`src/rtl/dft_axi_pkg.sv`:
```
// Shared types and helpers for the DFT AXI4-Lite register front end.
package dft_axi_pkg;

  localparam logic [1:0] RESP_OKAY   = 2'b00;
  localparam logic [1:0] RESP_SLVERR = 2'b10;
  localparam logic [1:0] RESP_DECERR = 2'b11;

  typedef enum logic [2:0] {IDLE, WSTB, BRSP, RWAIT, RRSP} state_t;
  typedef enum logic {SERVED_READ, SERVED_WRITE} served_t;

  typedef struct packed {
    logic [31:0] idx;
    logic        err;
  } decode_t;

  // Caller zero-extends addr, so bits above the real address width never flag.
  function automatic decode_t decode_addr(input logic [63:0] addr, input int unsigned reg_aw);
    decode_t d;
    d.idx = 32'(addr >> 2) & ((32'd1 << reg_aw) - 32'd1);
    d.err = |(addr >> (reg_aw + 32'd2));
    return d;
  endfunction

endpackage

```
`src/rtl/dft_axi_hold.sv`:
```
// One-entry holding register for an AXI channel, with same-cycle bypass view.
module dft_axi_hold #(
  parameter int unsigned W = 32
) (
  input  logic         clk,
  input  logic         rst_n,
  input  logic         in_valid,
  output logic         in_ready,
  input  logic [W-1:0] in_data,
  input  logic         pop,
  output logic         avail,
  output logic [W-1:0] q
);

  logic         full;
  logic         full_d;
  logic         take;
  logic [W-1:0] data;

  assign take   = in_valid & in_ready;
  assign full_d = pop ? 1'b0 : (full | take);

  // Ready is registered so it stays low through reset and rises one clock after release.
  always_ff @(posedge clk or negedge rst_n) begin
    if (!rst_n) begin
      full     <= 1'b0;
      in_ready <= 1'b0;
      data     <= '0;
    end else begin
      full     <= full_d;
      in_ready <= ~full_d;
      if (take) data <= in_data;
    end
  end

  assign avail = full | take;
  assign q     = full ? data : in_data;

endmodule

```
`src/rtl/dft_axi_regs.sv`:
```
// AXI4-Lite slave that turns AXI transactions into single-cycle register-bus strobes.
module dft_axi_regs
  import dft_axi_pkg::*;
#(
  parameter int unsigned ADDR_WIDTH = 24,
  parameter int unsigned REG_AW     = 8,
  parameter int unsigned RD_TIMEOUT = 16
) (
  input  logic                  AXI_S_ACLK,
  input  logic                  AXI_S_ARESETn,
  input  logic                  AXI_S_AWVALID,
  output logic                  AXI_S_AWREADY,
  input  logic [ADDR_WIDTH-1:0] AXI_S_AWADDR,
  input  logic [2:0]            AXI_S_AWPROT,
  input  logic                  AXI_S_WVALID,
  output logic                  AXI_S_WREADY,
  input  logic [31:0]           AXI_S_WDATA,
  input  logic [3:0]            AXI_S_WSTRB,
  output logic                  AXI_S_BVALID,
  input  logic                  AXI_S_BREADY,
  output logic [1:0]            AXI_S_BRESP,
  input  logic                  AXI_S_ARVALID,
  output logic                  AXI_S_ARREADY,
  input  logic [ADDR_WIDTH-1:0] AXI_S_ARADDR,
  input  logic [2:0]            AXI_S_ARPROT,
  output logic                  AXI_S_RVALID,
  input  logic                  AXI_S_RREADY,
  output logic [31:0]           AXI_S_RDATA,
  output logic [1:0]            AXI_S_RRESP,
  output logic                  REG_WE,
  output logic [REG_AW-1:0]     REG_WADDR,
  output logic [31:0]           REG_WDATA,
  output logic [3:0]            REG_WSTRB,
  output logic                  REG_RE,
  output logic [REG_AW-1:0]     REG_RADDR,
  input  logic [31:0]           REG_RDATA,
  input  logic                  REG_RVALID
);

  localparam int unsigned CW = $clog2(RD_TIMEOUT + 1);

  state_t                  state_q, state_d;
  served_t                 last_q, last_d;
  logic                    we_d, re_d, bvalid_d, rvalid_d, wr_err_q, wr_err_d;
  logic [1:0]              bresp_d, rresp_d;
  logic [31:0]             rdata_d, wdata_d;
  logic [3:0]              wstrb_d;
  logic [REG_AW-1:0]       waddr_d, raddr_d;
  logic [CW-1:0]           cnt_q, cnt_d;
  logic                    aw_avail, w_avail, ar_avail, wr_pop, rd_pop, take_wr;
  logic [ADDR_WIDTH-1:0]   aw_addr, ar_addr;
  logic [35:0]             w_q;
  decode_t                 wr_dec, rd_dec;
  logic                    unused;

  assign wr_pop = (state_q == WSTB);
  assign rd_pop = (state_q == RRSP) & AXI_S_RREADY;

  dft_axi_hold #(.W(ADDR_WIDTH)) u_aw_hold (
    .clk(AXI_S_ACLK), .rst_n(AXI_S_ARESETn), .in_valid(AXI_S_AWVALID), .in_ready(AXI_S_AWREADY),
    .in_data(AXI_S_AWADDR), .pop(wr_pop), .avail(aw_avail), .q(aw_addr)
  );

  dft_axi_hold #(.W(36)) u_w_hold (
    .clk(AXI_S_ACLK), .rst_n(AXI_S_ARESETn), .in_valid(AXI_S_WVALID), .in_ready(AXI_S_WREADY),
    .in_data({AXI_S_WSTRB, AXI_S_WDATA}), .pop(wr_pop), .avail(w_avail), .q(w_q)
  );

  dft_axi_hold #(.W(ADDR_WIDTH)) u_ar_hold (
    .clk(AXI_S_ACLK), .rst_n(AXI_S_ARESETn), .in_valid(AXI_S_ARVALID), .in_ready(AXI_S_ARREADY),
    .in_data(AXI_S_ARADDR), .pop(rd_pop), .avail(ar_avail), .q(ar_addr)
  );

  assign wr_dec  = decode_addr(64'(aw_addr), REG_AW);
  assign rd_dec  = decode_addr(64'(ar_addr), REG_AW);
  assign unused  = ^{AXI_S_AWPROT, AXI_S_ARPROT, wr_dec.idx[31:REG_AW], rd_dec.idx[31:REG_AW]};
  // Arbitration history only moves when both directions contend.
  assign take_wr = aw_avail & w_avail & (~ar_avail | (last_q == SERVED_READ));

  always_comb begin
    state_d  = state_q;
    last_d   = last_q;
    we_d     = 1'b0;
    re_d     = 1'b0;
    bvalid_d = AXI_S_BVALID;
    bresp_d  = AXI_S_BRESP;
    rvalid_d = AXI_S_RVALID;
    rresp_d  = AXI_S_RRESP;
    rdata_d  = AXI_S_RDATA;
    waddr_d  = REG_WADDR;
    wdata_d  = REG_WDATA;
    wstrb_d  = REG_WSTRB;
    raddr_d  = REG_RADDR;
    wr_err_d = wr_err_q;
    cnt_d    = cnt_q;
    case (state_q)
      IDLE: begin
        if (take_wr) begin
          if (ar_avail) last_d = SERVED_WRITE;
          state_d  = WSTB;
          we_d     = ~wr_dec.err;
          wr_err_d = wr_dec.err;
          waddr_d  = wr_dec.idx[REG_AW-1:0];
          wdata_d  = w_q[31:0];
          wstrb_d  = w_q[35:32];
        end else if (ar_avail) begin
          if (aw_avail & w_avail) last_d = SERVED_READ;
          raddr_d = rd_dec.idx[REG_AW-1:0];
          cnt_d   = '0;
          if (rd_dec.err) begin
            state_d  = RRSP;
            rvalid_d = 1'b1;
            rresp_d  = RESP_DECERR;
            rdata_d  = '0;
          end else begin
            state_d = RWAIT;
            re_d    = 1'b1;
          end
        end
      end
      WSTB: begin
        state_d  = BRSP;
        bvalid_d = 1'b1;
        bresp_d  = wr_err_q ? RESP_DECERR : RESP_OKAY;
      end
      BRSP: begin
        if (AXI_S_BREADY) begin
          bvalid_d = 1'b0;
          state_d  = IDLE;
        end
      end
      RWAIT: begin
        if (REG_RVALID) begin
          state_d  = RRSP;
          rvalid_d = 1'b1;
          rresp_d  = RESP_OKAY;
          rdata_d  = REG_RDATA;
        end else if (cnt_q == CW'(RD_TIMEOUT - 1)) begin
          state_d  = RRSP;
          rvalid_d = 1'b1;
          rresp_d  = RESP_SLVERR;
          rdata_d  = '0;
        end else begin
          cnt_d = CW'(cnt_q + 1'b1);
        end
      end
      RRSP: begin
        if (AXI_S_RREADY) begin
          rvalid_d = 1'b0;
          state_d  = IDLE;
        end
      end
      default: state_d = IDLE;
    endcase
  end

  always_ff @(posedge AXI_S_ACLK or negedge AXI_S_ARESETn) begin
    if (!AXI_S_ARESETn) begin
      state_q      <= IDLE;
      last_q       <= SERVED_READ;
      REG_WE       <= 1'b0;
      REG_RE       <= 1'b0;
      AXI_S_BVALID <= 1'b0;
      AXI_S_BRESP  <= '0;
      AXI_S_RVALID <= 1'b0;
      AXI_S_RRESP  <= '0;
      AXI_S_RDATA  <= '0;
      REG_WADDR    <= '0;
      REG_WDATA    <= '0;
      REG_WSTRB    <= '0;
      REG_RADDR    <= '0;
      wr_err_q     <= 1'b0;
      cnt_q        <= '0;
    end else begin
      state_q      <= state_d;
      last_q       <= last_d;
      REG_WE       <= we_d;
      REG_RE       <= re_d;
      AXI_S_BVALID <= bvalid_d;
      AXI_S_BRESP  <= bresp_d;
      AXI_S_RVALID <= rvalid_d;
      AXI_S_RRESP  <= rresp_d;
      AXI_S_RDATA  <= rdata_d;
      REG_WADDR    <= waddr_d;
      REG_WDATA    <= wdata_d;
      REG_WSTRB    <= wstrb_d;
      REG_RADDR    <= raddr_d;
      wr_err_q     <= wr_err_d;
      cnt_q        <= cnt_d;
    end
  end

endmodule
```
`config.mk`:
```
export PLATFORM = asap7
export DESIGN_NAME = dft_axi_regs
export DESIGN_NICKNAME = d
export VERILOG_FILES = /design/src/rtl/dft_axi_pkg.sv /design/src/rtl/dft_axi_hold.sv /design/src/rtl/dft_axi_regs.sv
export SDC_FILE = /design/constraint.sdc
export NUM_CORES = 1
export LEC_CHECK = 0
export ABC_CLOCK_PERIOD_IN_PS = 660
export BUFFER_PORTS_ARGS = -buffer_cell BUFx2_ASAP7_75t_R
export CAP_MARGIN = 20
export CORE_MARGIN = 1
export CORE_UTILIZATION = 40
export CORNER = TC
export CTS_CLUSTER_DIAMETER = 5
export DETAILED_ROUTE_END_ITERATION = 12
export PLACE_DENSITY_LB_ADDON = 0.25
export SLEW_MARGIN = 5
export SYNTH_ARGS = -nofsm -noshare
export SYNTH_HDL_FRONTEND = slang
export SYNTH_HIERARCHICAL = 1
export SYNTH_MINIMUM_KEEP_SIZE = 0
export SYNTH_SLANG_ARGS = --single-unit
```
`constraint.sdc`:
```
# times in ps, capacitances in fF
create_clock -name AXI_S_ACLK -period 660 [get_ports AXI_S_ACLK]
set_input_delay 132 -clock AXI_S_ACLK [delete_from_list [all_inputs] [get_ports AXI_S_ACLK]]
set_output_delay 132 -clock AXI_S_ACLK [all_outputs]
set_load 2 [all_outputs]
```
==> impl_results.md, run 1 <==
* Status: finished, final reports clean
* Ant diodes at 0
* Grt M2 use at between 10% and 20%
* Cell Rows at 68
* Max cap viols at 0
* FMAX at 2180 MHz
* Placer congestion estimate at ~0.53
* CP startpoint kind: flip-flop
* Setup crit end kind: flip-flop
* Die area at between 400 and 500 µm²
* GRT busiest layer: M2
* Vias at roughly 10000
* RSZ-0062 raised after global routing: no
* Clk buf depth at 2
* Worst-skew pair later-pin latency at between 80 and 90 ps
* Commonest non-fill, non-tap cell in the layout: BUFx2
* Die X at approximately 20 µm
* Setup tns final at 0 ps
* Crit path DAT at between 500 and 600 ps
* Least-Margin Pin Slew at between 200 and 300 ps
* Pre-antenna DRT Iters at 4
* Hold Fails Final Rpt at 0
* Mapped Cells at 996
* Vias in the first global route at just over 9000
* # DRC at 0
* Post-CTS Resized at 0
* HP Class: in2async
* Placed wire-length estimate at 1950 µm
* Clock transition at path regs at about 19 ps
* Die height at a little over 20 µm
* I/O Pins at 225
* Drt via density at 6.65
* Hold_buf cts at 0
* Drt initial violations at 276
* Yosys warnings at 35
* Clock Sinks at ~190
* Setup violations, final at 0
* Share of cells above drive strength 1 at 25.8%
* M3 GRT Util at between 10% and 20%
* Pleak at between 100 and 150 nW
* DR WL/cell at 1.96 µm
* Tcrit/Tclk final at between 60 and 70%
* Kind of critical path: reg2reg
* CP Max Fanout at 27
* Syn Area/Cell at around 0.14 µm²
* Min Hold Slack at about 56 ps
* Initial Util at ~41%
* Net count, final at about 1500
* Largest net degree at the start of global routing at 96
* Core footprint at between 300 and 400 µm²
* Syn Std Cell Area at 138 µm²
* Slew headroom at between 10% and 20%
* Area Overhead vs Synth at 19.5%
* Power, Total at 0.00154 W
* Pwr Density at 9340 mW/mm²
* Min Tclk post-route at ~460 ps
* Commonest cells after routing, fill and taps aside: BUFx2, DFFASRHQNx1, TIEHIx1, INVx1, AO21x1
* Max H-tree Level at 4
* Dpl cell area at 159 µm²
* CTS tree: built
* Worst EP required at 726 ps
* Num CTS Buffers at 17
* Pre-CTS setup slack at between 100 and 150 ps
* Root Buffer: BUFx4
* Overall routed net length at just under 3000 µm
* Clk_skew at 6.55 ps
* Largest vdd supply drop at 2820 µV
* Post-route cell area at between 150 and 200 µm²
* Total track usage at about 8.4%
* Postcts setup bufs at 0
* Port Buf Inserts at ~210
* M4 GRT Util at a little under 3%
* Total gr overflow at 0
* Setup WS post-layout at roughly 200 ps
* Post-DRT Antenna Nets at 0
* Final Max Slew Viols at 0
* First-pass GRT wire length at around 4600 µm
power by group:
part | switching [W] | total [W] | internal [W] | leakage [nW]
combinational | 0.000388 | 0.000720 | 0.000332 | 69.9
sequential | 0.0000797 | 0.000553 | 0.000473 | 30.5
clock | 0.000142 | 0.000269 | 0.000126 | 7.30
total | 0.000609 | 0.00154 | 0.000932 | 108
flip-flops by register name, summed over array words and instances, names as in the netlist:
register and flops:
REG_RE 1, REG_WSTRB 4, wr_err_q 1, REG_WDATA 32, last_q 1, u_w_hold/full 1
AXI_S_BVALID 1, u_ar_hold/data 22, u_aw_hold/full 1, AXI_S_BRESP 1, AXI_S_RDATA 32, REG_RADDR 8
cnt_q 5, u_ar_hold/full 1, u_ar_hold/in_ready 1, AXI_S_RRESP 2, u_w_hold/in_ready 1, u_aw_hold/in_ready 1
AXI_S_RVALID 1, u_w_hold/data 36, u_aw_hold/data 22, state_q 3, REG_WADDR 8, REG_WE 1
layer usage:
layer / part of all wire (%) / wire (µm)
M7: 0 / 0
M4: 7.5 / 221
M3: 48 / 1410
M2: 40 / 1190
M6: 0 / 0
M5: 4.2 / 123
final cells by class:
cell class,instances,area [µm²]
multi-input combinational,540,50.9
inverter,191,8.47
clock buffer,18,3.57
timing repair buffer,225,16.7
fill,1881,175
tap,136,3.97
sequential,187,70.9
tie,187,8.18
clock inverter,14,2.38
critical path, stage by stage (launching register included):
cell and delay [ps]:
DFFASRHQNx1 117, BUFx3 57, NAND2x1 39, INVx1 15
OA211x2 63, NAND2x1 29, BUFx3 53, NOR2x1 32
AOI21x1 17
per-stage QoR:
stage	std cells	utilization (%)
floorplan	1179	-
detailed placement	1466	46.8
CTS	1498	48.5
global route	1498	48.5
global placement	1466	46.8
finish	1498	48.5
path summary, 6_finish.rpt:
path                                           end  cells past startpoint            from  slack [ps]
worst max-delay path                      wr_err_q                      8  u_ar_hold/full         201
worst min-delay path               AXI_S_RDATA[28]                      1   AXI_S_ARESETn          56
worst max register to register            wr_err_q                      8  u_ar_hold/full         201
worst min register to register      AXI_S_RRESP[0]                      1  AXI_S_RRESP[0]          57
max in group asynchronous       u_aw_hold/data[12]                      2   AXI_S_ARESETn         431
min in group AXI_S_ACLK             AXI_S_RRESP[0]                      1  AXI_S_RRESP[0]          57
(Power assumes the default switching activity.)
==> run 2, diff against run 1 <==
--- a/config.mk
+++ b/config.mk
@@ -5,7 +5,7 @@
 export SDC_FILE = /design/constraint.sdc
 export NUM_CORES = 1
 export LEC_CHECK = 0
-export ABC_CLOCK_PERIOD_IN_PS = 660
+export ABC_CLOCK_PERIOD_IN_PS = 449
 export BUFFER_PORTS_ARGS = -buffer_cell BUFx2_ASAP7_75t_R
 export CAP_MARGIN = 20
 export CORE_MARGIN = 1
==> constraint.sdc (replaced) <==
# times in ps, capacitances in fF
create_clock -name AXI_S_ACLK -period 449 [get_ports AXI_S_ACLK]
set_input_delay 89.8 -clock AXI_S_ACLK [delete_from_list [all_inputs] [get_ports AXI_S_ACLK]]
set_output_delay 89.8 -clock AXI_S_ACLK [all_outputs]
set_load 2 [all_outputs]
==> run 2 against run 1 <==
  * Critical path type unchanged
  * Setup slack got worse by 150 ps
  * Non-clock buffer count rose by 10
  * Wire length grew 0.44%
  * Cell count is 0.60% higher
  * Critical endpoint is now AXI_S_RDATA[25]
  * Combinational power is 49% higher
  * Hold slack worse by 36 ps
  * Die area stayed put
  * Flip-flop and latch count unchanged
  * Sequential share of layout area down 0.24 points
  * Cell area is 0.57% higher
==> impl_results.md, run 2 (same netlist as run 1, synthesis figures left out) <==
* Status: finished, final reports clean
* Cell Chain, Critical Path: BUFx3 -> NOR2x1 -> AO21x1 -> OR4x1 -> NOR2x1 -> AO31x2 -> AO21x2 -> AO32x1
* Buf+Inv Stages, Crit Path at 1 (-2)
* HP Class: in2async
* Commonest cells after routing, fill and taps aside: BUFx2, DFFASRHQNx1, TIEHIx1, INVx1, AO21x1
* Drt initial violations at 220 (-20%)
* Non-filler instance count after layout at 1507 (+0.60%)
* Total track usage at 8.49% (+0.099 points)
* Largest net degree at the start of global routing at 92 (-4.2%)
* Commonest non-fill, non-tap cell in the layout: BUFx2
* Setup tns final at 0 ps (unchanged)
* Pre-CTS setup slack at 51.0 ps (-70.7 ps)
* Post-route cell area at 166 µm² (+0.57%)
* Dpl cell area at 160 µm² (+0.73%)
* DR WL/cell at 1.96 µm (-0.16%)
* Worst-skew pair later-pin latency at 87 ps (about the same)
* Worst path slowest cell: AO21x2
* Final Max Slew Viols at 0 (unchanged)
* Net count, final at 1489 (+0.68%)
* Max H-tree Level at 4 (unchanged)
* Kind of critical path: reg2reg
* I/O Pins at 225 (unchanged)
* Pre-antenna DRT Iters at 3 (-1)
* Postcts setup bufs at 0 (unchanged)
* Worst EP required at 514 ps (-212 ps)
* Die height at 20.6 µm (unchanged)
* Initial Util at 40.6% (unchanged)
* CP Max Fanout at 36 (+33%)
* FMAX at 2490 MHz (+14%)
* Vias in the first global route at 9167 (unchanged)
* Biggest regs: u_w_hold/data x36, AXI_S_RDATA x32, REG_WDATA x32
* Clk buf depth at 2 (unchanged)
* Num CTS Buffers at 17 (unchanged)
* Max incr delay on CP at 64 ps (-53 ps)
* RSZ-0062 raised after global routing: no
* Post-Place Cells at 1476 (+0.68%)
* Top reg by flops: u_w_hold/data
* Largest delay share family, worst path: compound AO/OA/AOI/OAI gates
* Setup crit end kind: flip-flop
* Most Frequent Cell on Critical Path: NOR2x1
* Clock transition at path regs at 17 ps (about the same)
* CTS tree: built
* Overall routed net length at 2950 µm (+0.44%)
* Largest vdd supply drop at 3620 µV (+28%)
* Pleak at 110 nW (+1.6%)
* Area Overhead vs Synth at 20.2%
* Tcrit/Tclk final at 89.5% (+20 points)
* Clock Sinks at 187 (unchanged)
* Ant diodes at 0 (unchanged)
* Port Buf Inserts at 214 (unchanged)
* Min Tclk post-route at 402 ps (-56.9 ps)
* Hold Fails Final Rpt at 0 (unchanged)
* Number of flip-flops in the largest register at 36 (unchanged)
* Min Hold Slack at 20.5 ps (-35.6 ps)
* # DRC at 0 (unchanged)
* Drt via density at 6.63 (-0.43%)
* Hold_buf cts at 0 (unchanged)
* Post-DRT Antenna Nets at 0 (unchanged)
* Post-CTS Resized at 0 (unchanged)
* Vias at 9986 (+0.17%)
* Slew headroom at 25.2% (+15 points)
* Die X at 20.6 µm (unchanged)
* Placer congestion estimate at 0.527 (-1.0%)
* Setup WS post-layout at 47.0 ps (-154 ps)
* Die area at 424 µm² (unchanged)
* Placed wire-length estimate at 1970 µm (+1.3%)
* Share of cells above drive strength 1 at 26.3% (+0.49 points)
* CP startpoint kind: flip-flop
* Max cap viols at 0 (unchanged)
* Least-Margin Pin Slew at 239 ps (-47.1 ps)
* Clk_skew at 5.85 ps (-0.704 ps)
* Setup violations, final at 0 (unchanged)
* Crit path DAT at 467 ps (-58 ps)
* Root Buffer: BUFx4
* Cell Rows at 68 (unchanged)
* Fill count at 1872 (-0.48%)
* Total gr overflow at 0 (unchanged)
* Pwr Density at 13700 mW/mm² (+47%)
* First-pass GRT wire length at 4680 µm (+1.2%)
* Core footprint at 340 µm² (unchanged)
==> run 2: layout make-up <==
class / count / area, µm² / share of cell area, %
Clock buffer: 21 / 4.16 / 2.50
Tap cell: 136 / 3.97 / 2.39
Tie cell: 187 / 8.18 / 4.93
Sequential cell: 187 / 70.9 / 42.7
Multi-Input combinational cell: 540 / 50.9 / 30.6
Timing Repair Buffer: 235 / 17.9 / 10.8
Clock inverter: 10 / 1.56 / 0.940
Inverter: 191 / 8.47 / 5.10
==> run 2: layer usage <==
layer  vias up  wire, µm  part of all wire (%)  global-route usage, %
M1        3789         -                     -                      -
M2        5483      1250                    42                   20.8
M3         560      1370                    46                   15.7
M4         144       202                   6.8                   2.41
M5           6       135                   4.6                   3.01
M6           4         0                     0                      0
M7           -         0                     0                      0
==> run 2: worst paths after layout <==
path / from / end / slack [ps] / depth (start not counted)
max in group asynchronous: AXI_S_ARESETn / AXI_S_BVALID / 298 / 2
max: u_ar_hold/full / AXI_S_RDATA[25] / 47 / 8
min in group AXI_S_ACLK: REG_RDATA[13] / AXI_S_RDATA[13] / 24 / 2
min reg2reg: AXI_S_RRESP[0] / AXI_S_RRESP[0] / 57 / 1
min: AXI_S_ARESETn / AXI_S_RDATA[26] / 20 / 1
max reg2reg: u_ar_hold/full / AXI_S_RDATA[25] / 47 / 8
==> run 2: metrics by stage <==
step	power, W	utilization [%]
after detailed placement	0.00189	47.1
after global routing	0.00237	48.8
final	0.00228	48.8
after CTS	0.00229	48.8
after floorplan	0.00177	-
after global placement	0.00188	47.1
==> run 2: worst register-to-register path, stage by stage (launching register included) <==
cell and delay [ps]:
DFFASRHQNx1 60, BUFx3 53, NOR2x1 31, AO21x1 25
OR4x1 40, NOR2x1 20, AO31x2 24, AO21x2 64
AO32x1 64
==> run 2: report_power, final <==
group          internal (W)  switching [W]
Clock              0.000203       0.000192
Combinational      0.000494       0.000580
Sequential         0.000696       0.000110
==> run 3, diff against run 2 <==
--- a/config.mk
+++ b/config.mk
@@ -5,7 +5,7 @@
 export SDC_FILE = /design/constraint.sdc
 export NUM_CORES = 1
 export LEC_CHECK = 0
-export ABC_CLOCK_PERIOD_IN_PS = 449
+export ABC_CLOCK_PERIOD_IN_PS = 456
 export BUFFER_PORTS_ARGS = -buffer_cell BUFx2_ASAP7_75t_R
 export CAP_MARGIN = 20
 export CORE_MARGIN = 1
@@ -13,6 +13,7 @@
 export CORNER = TC
 export CTS_CLUSTER_DIAMETER = 5
 export DETAILED_ROUTE_END_ITERATION = 12
+export MAX_ROUTING_LAYER = M5
 export PLACE_DENSITY_LB_ADDON = 0.25
 export SLEW_MARGIN = 5
 export SYNTH_ARGS = -nofsm -noshare
==> constraint.sdc (replaced) <==
# times in ps, capacitances in fF
create_clock -name AXI_S_ACLK -period 456 [get_ports AXI_S_ACLK]
set_input_delay 91.2 -clock AXI_S_ACLK [delete_from_list [all_inputs] [get_ports AXI_S_ACLK]]
set_output_delay 91.2 -clock AXI_S_ACLK [all_outputs]
set_load 2 [all_outputs]
==> run 3 against run 2 <==
  * Wire length fell by 1.6%
  * Cell area is 0.36% lower
  * Setup slack improved by 7.7 ps
  * Global-route usage is 2.5 points higher
==> impl_results.md, run 3 (same netlist as run 1, synthesis figures left out) <==
* Status: finished, final reports clean
* Crit Reg-Reg Startpoint: u_ar_hold/full
* Reg2reg setup slack at 55 ps (+8 ps)
* Max H-tree Level at 4 (unchanged)
* Pre-antenna DRT Iters at 4 (+1)
* Postcts setup bufs at 0 (unchanged)
* Placed wire-length estimate at 1960 µm (-0.50%)
* Cell Rows at 68 (unchanged)
* Area Overhead vs Synth at 19.7%
* Tcrit/Tclk final at 88.0% (-1.5 points)
* Least-Margin Pin Slew at 300 ps (+61.2 ps)
* Kind of critical path: reg2reg
* Largest delay share family, worst path: compound AO/OA/AOI/OAI gates
* Placer congestion estimate at 0.570 (+8.1%)
* Slew headroom at 6.11% (-19 points)
* Cell Chain, Critical Path: BUFx3 -> NOR2x1 -> AO21x1 -> OR4x1 -> NOR2x1 -> AO31x2 -> AO21x2 -> AO32x1
* Total track usage at 10.9% (+2.5 points)
* Net count, final at 1489 (unchanged)
* Ant diodes at 0 (unchanged)
* Number of flip-flops in the largest register at 36 (unchanged)
* Drt via density at 6.55 (-1.2%)
* CP startpoint kind: flip-flop
* Overall routed net length at 2910 µm (-1.6%)
* Largest net degree at the start of global routing at 87 (-5.4%)
* Share of cells above drive strength 1 at 26.4% (+0.054 points)
* Min Tclk post-route at 401 ps (-0.720 ps)
* CTS tree: built
* Pre-CTS setup slack at 61.0 ps (+10.0 ps)
* FMAX at 2490 MHz (+0.18%)
* I/O Pins at 225 (unchanged)
* Largest vdd supply drop at 4530 µV (+25%)
* Setup WS post-layout at 54.8 ps (+7.72 ps)
* Max incr delay on CP at 62 ps (-2 ps)
* Worst path slowest cell: AO21x2
* RSZ-0062 raised after global routing: no
* Cells on worst reg2reg path at 8 (unchanged)
* Setup tns final at 0 ps (unchanged)
* Commonest cells after routing, fill and taps aside: BUFx2, DFFASRHQNx1, TIEHIx1, INVx1, AO21x1
* Worst EP required at 520 ps (+6 ps)
* Multi-input logic area at 50.9 µm² (unchanged)
* # DRC at 0 (unchanged)
* Drt initial violations at 359 (+63%)
* Setup violations, final at 0 (unchanged)
* Root Buffer: BUFx4
* Buf+Inv Stages, Crit Path at 1 (unchanged)
* Biggest regs: u_w_hold/data x36, AXI_S_RDATA x32, REG_WDATA x32
* Final Max Slew Viols at 0 (unchanged)
* Pleak at 109 nW (-0.32%)
* Pwr Density at 13400 mW/mm² (-2.0%)
* Port Buf Inserts at 214 (unchanged)
* HP Class: in2async
* Setup crit end kind: flip-flop
* CP Max Fanout at 36 (unchanged)
* Clk buf depth at 2 (unchanged)
* Die X at 20.6 µm (unchanged)
* Max cap viols at 0 (unchanged)
* Worst-skew pair later-pin latency at 87 ps (about the same)
* Clk_skew at 6.28 ps (+0.439 ps)
* DR WL/cell at 1.93 µm (-1.6%)
* Commonest non-fill, non-tap cell in the layout: BUFx2
* Core footprint at 340 µm² (unchanged)
* Initial Util at 40.6% (unchanged)
* Clock Sinks at 187 (unchanged)
* Die height at 20.6 µm (unchanged)
* Fill count at 1863 (-0.48%)
* Total gr overflow at 0 (unchanged)
* Post-CTS Resized at 0 (unchanged)
* Most Frequent Cell on Critical Path: NOR2x1
* Top reg by flops: u_w_hold/data
* Crit path DAT at 466 ps (about the same)
* Vias in the first global route at 9126 (-0.45%)
* Hold Fails Final Rpt at 0 (unchanged)
* Num CTS Buffers at 17 (unchanged)
* Post-DRT Antenna Nets at 0 (unchanged)
* Vias at 9874 (-1.1%)
* Register Area at 70.9 µm² (unchanged)
* Reg-to-reg endpoint: AXI_S_RDATA[24]
* Hold_buf cts at 0 (unchanged)
* Die area at 424 µm² (unchanged)
* Final Core Density at 48.6% (-0.18 points)
* Clock transition at path regs at 17 ps (about the same)
* First-pass GRT wire length at 4650 µm (-0.60%)
## run 3: final cells by class
cell class / instances / share of cell area [%]
Tie cell: 187 / 4.95
Sequential cell: 187 / 42.9
Inverter: 191 / 5.12
Clock buffer: 20 / 2.33
Tap cell: 136 / 2.40
Timing Repair Buffer: 235 / 10.8
Multi-Input combinational cell: 540 / 30.8
Clock inverter: 12 / 0.767
## run 3: how the worst max path moves through the flow
stage / slack [ps] / depth (start not counted) / end / startpoint
floorplan: 119 / 10 / AXI_S_RDATA[13] / AXI_S_WVALID
global placement: 65 / 8 / AXI_S_RDATA[20] / u_ar_hold/full
detailed placement: 61 / 8 / AXI_S_RDATA[30] / u_ar_hold/full
CTS: 59 / 8 / AXI_S_RDATA[30] / u_ar_hold/full
global route: 40 / 8 / AXI_S_RDATA[30] / u_ar_hold/full
finish: 55 / 8 / AXI_S_RDATA[24] / u_ar_hold/full
## run 3: worst register-to-register path, delay by kind of cell, from the launching register on
kind            cells  stage delay [ps]
flops               1               60
buf+inv             1               53
simple gates        3               90
compound gates      4              176
## run 3: routing by layer
layer | global-route usage [%] | vias up | wire length [µm]
M7 | - | - | 0
M1 | - | 3790 | -
M5 | 3.13 | 0 | 141
M4 | 2.13 | 147 | 193
M2 | 20.6 | 5397 | 1230
M3 | 15.6 | 540 | 1340
M6 | - | 0 | 0
## run 3: stage by stage
stage | instances | hold slack (ps) | power, W | cell area, µm²
floorplan | 1179 | 54.8 | 0.00175 | 146
global placement | 1476 | 57.3 | 0.00185 | 160
detailed placement | 1476 | 57.8 | 0.00186 | 160
CTS | 1508 | 19.0 | 0.00224 | 165
global route | 1508 | 12.1 | 0.00232 | 165
finish | 1508 | 9.95 | 0.00222 | 165
## run 3: where the power goes
part	leakage (nW)	internal, W	total (W)	switching, W
registers	30.5	0.000686	0.000794	0.000108
logic	71.7	0.000487	0.00105	0.000568
clock network	6.95	0.000186	0.000375	0.000188
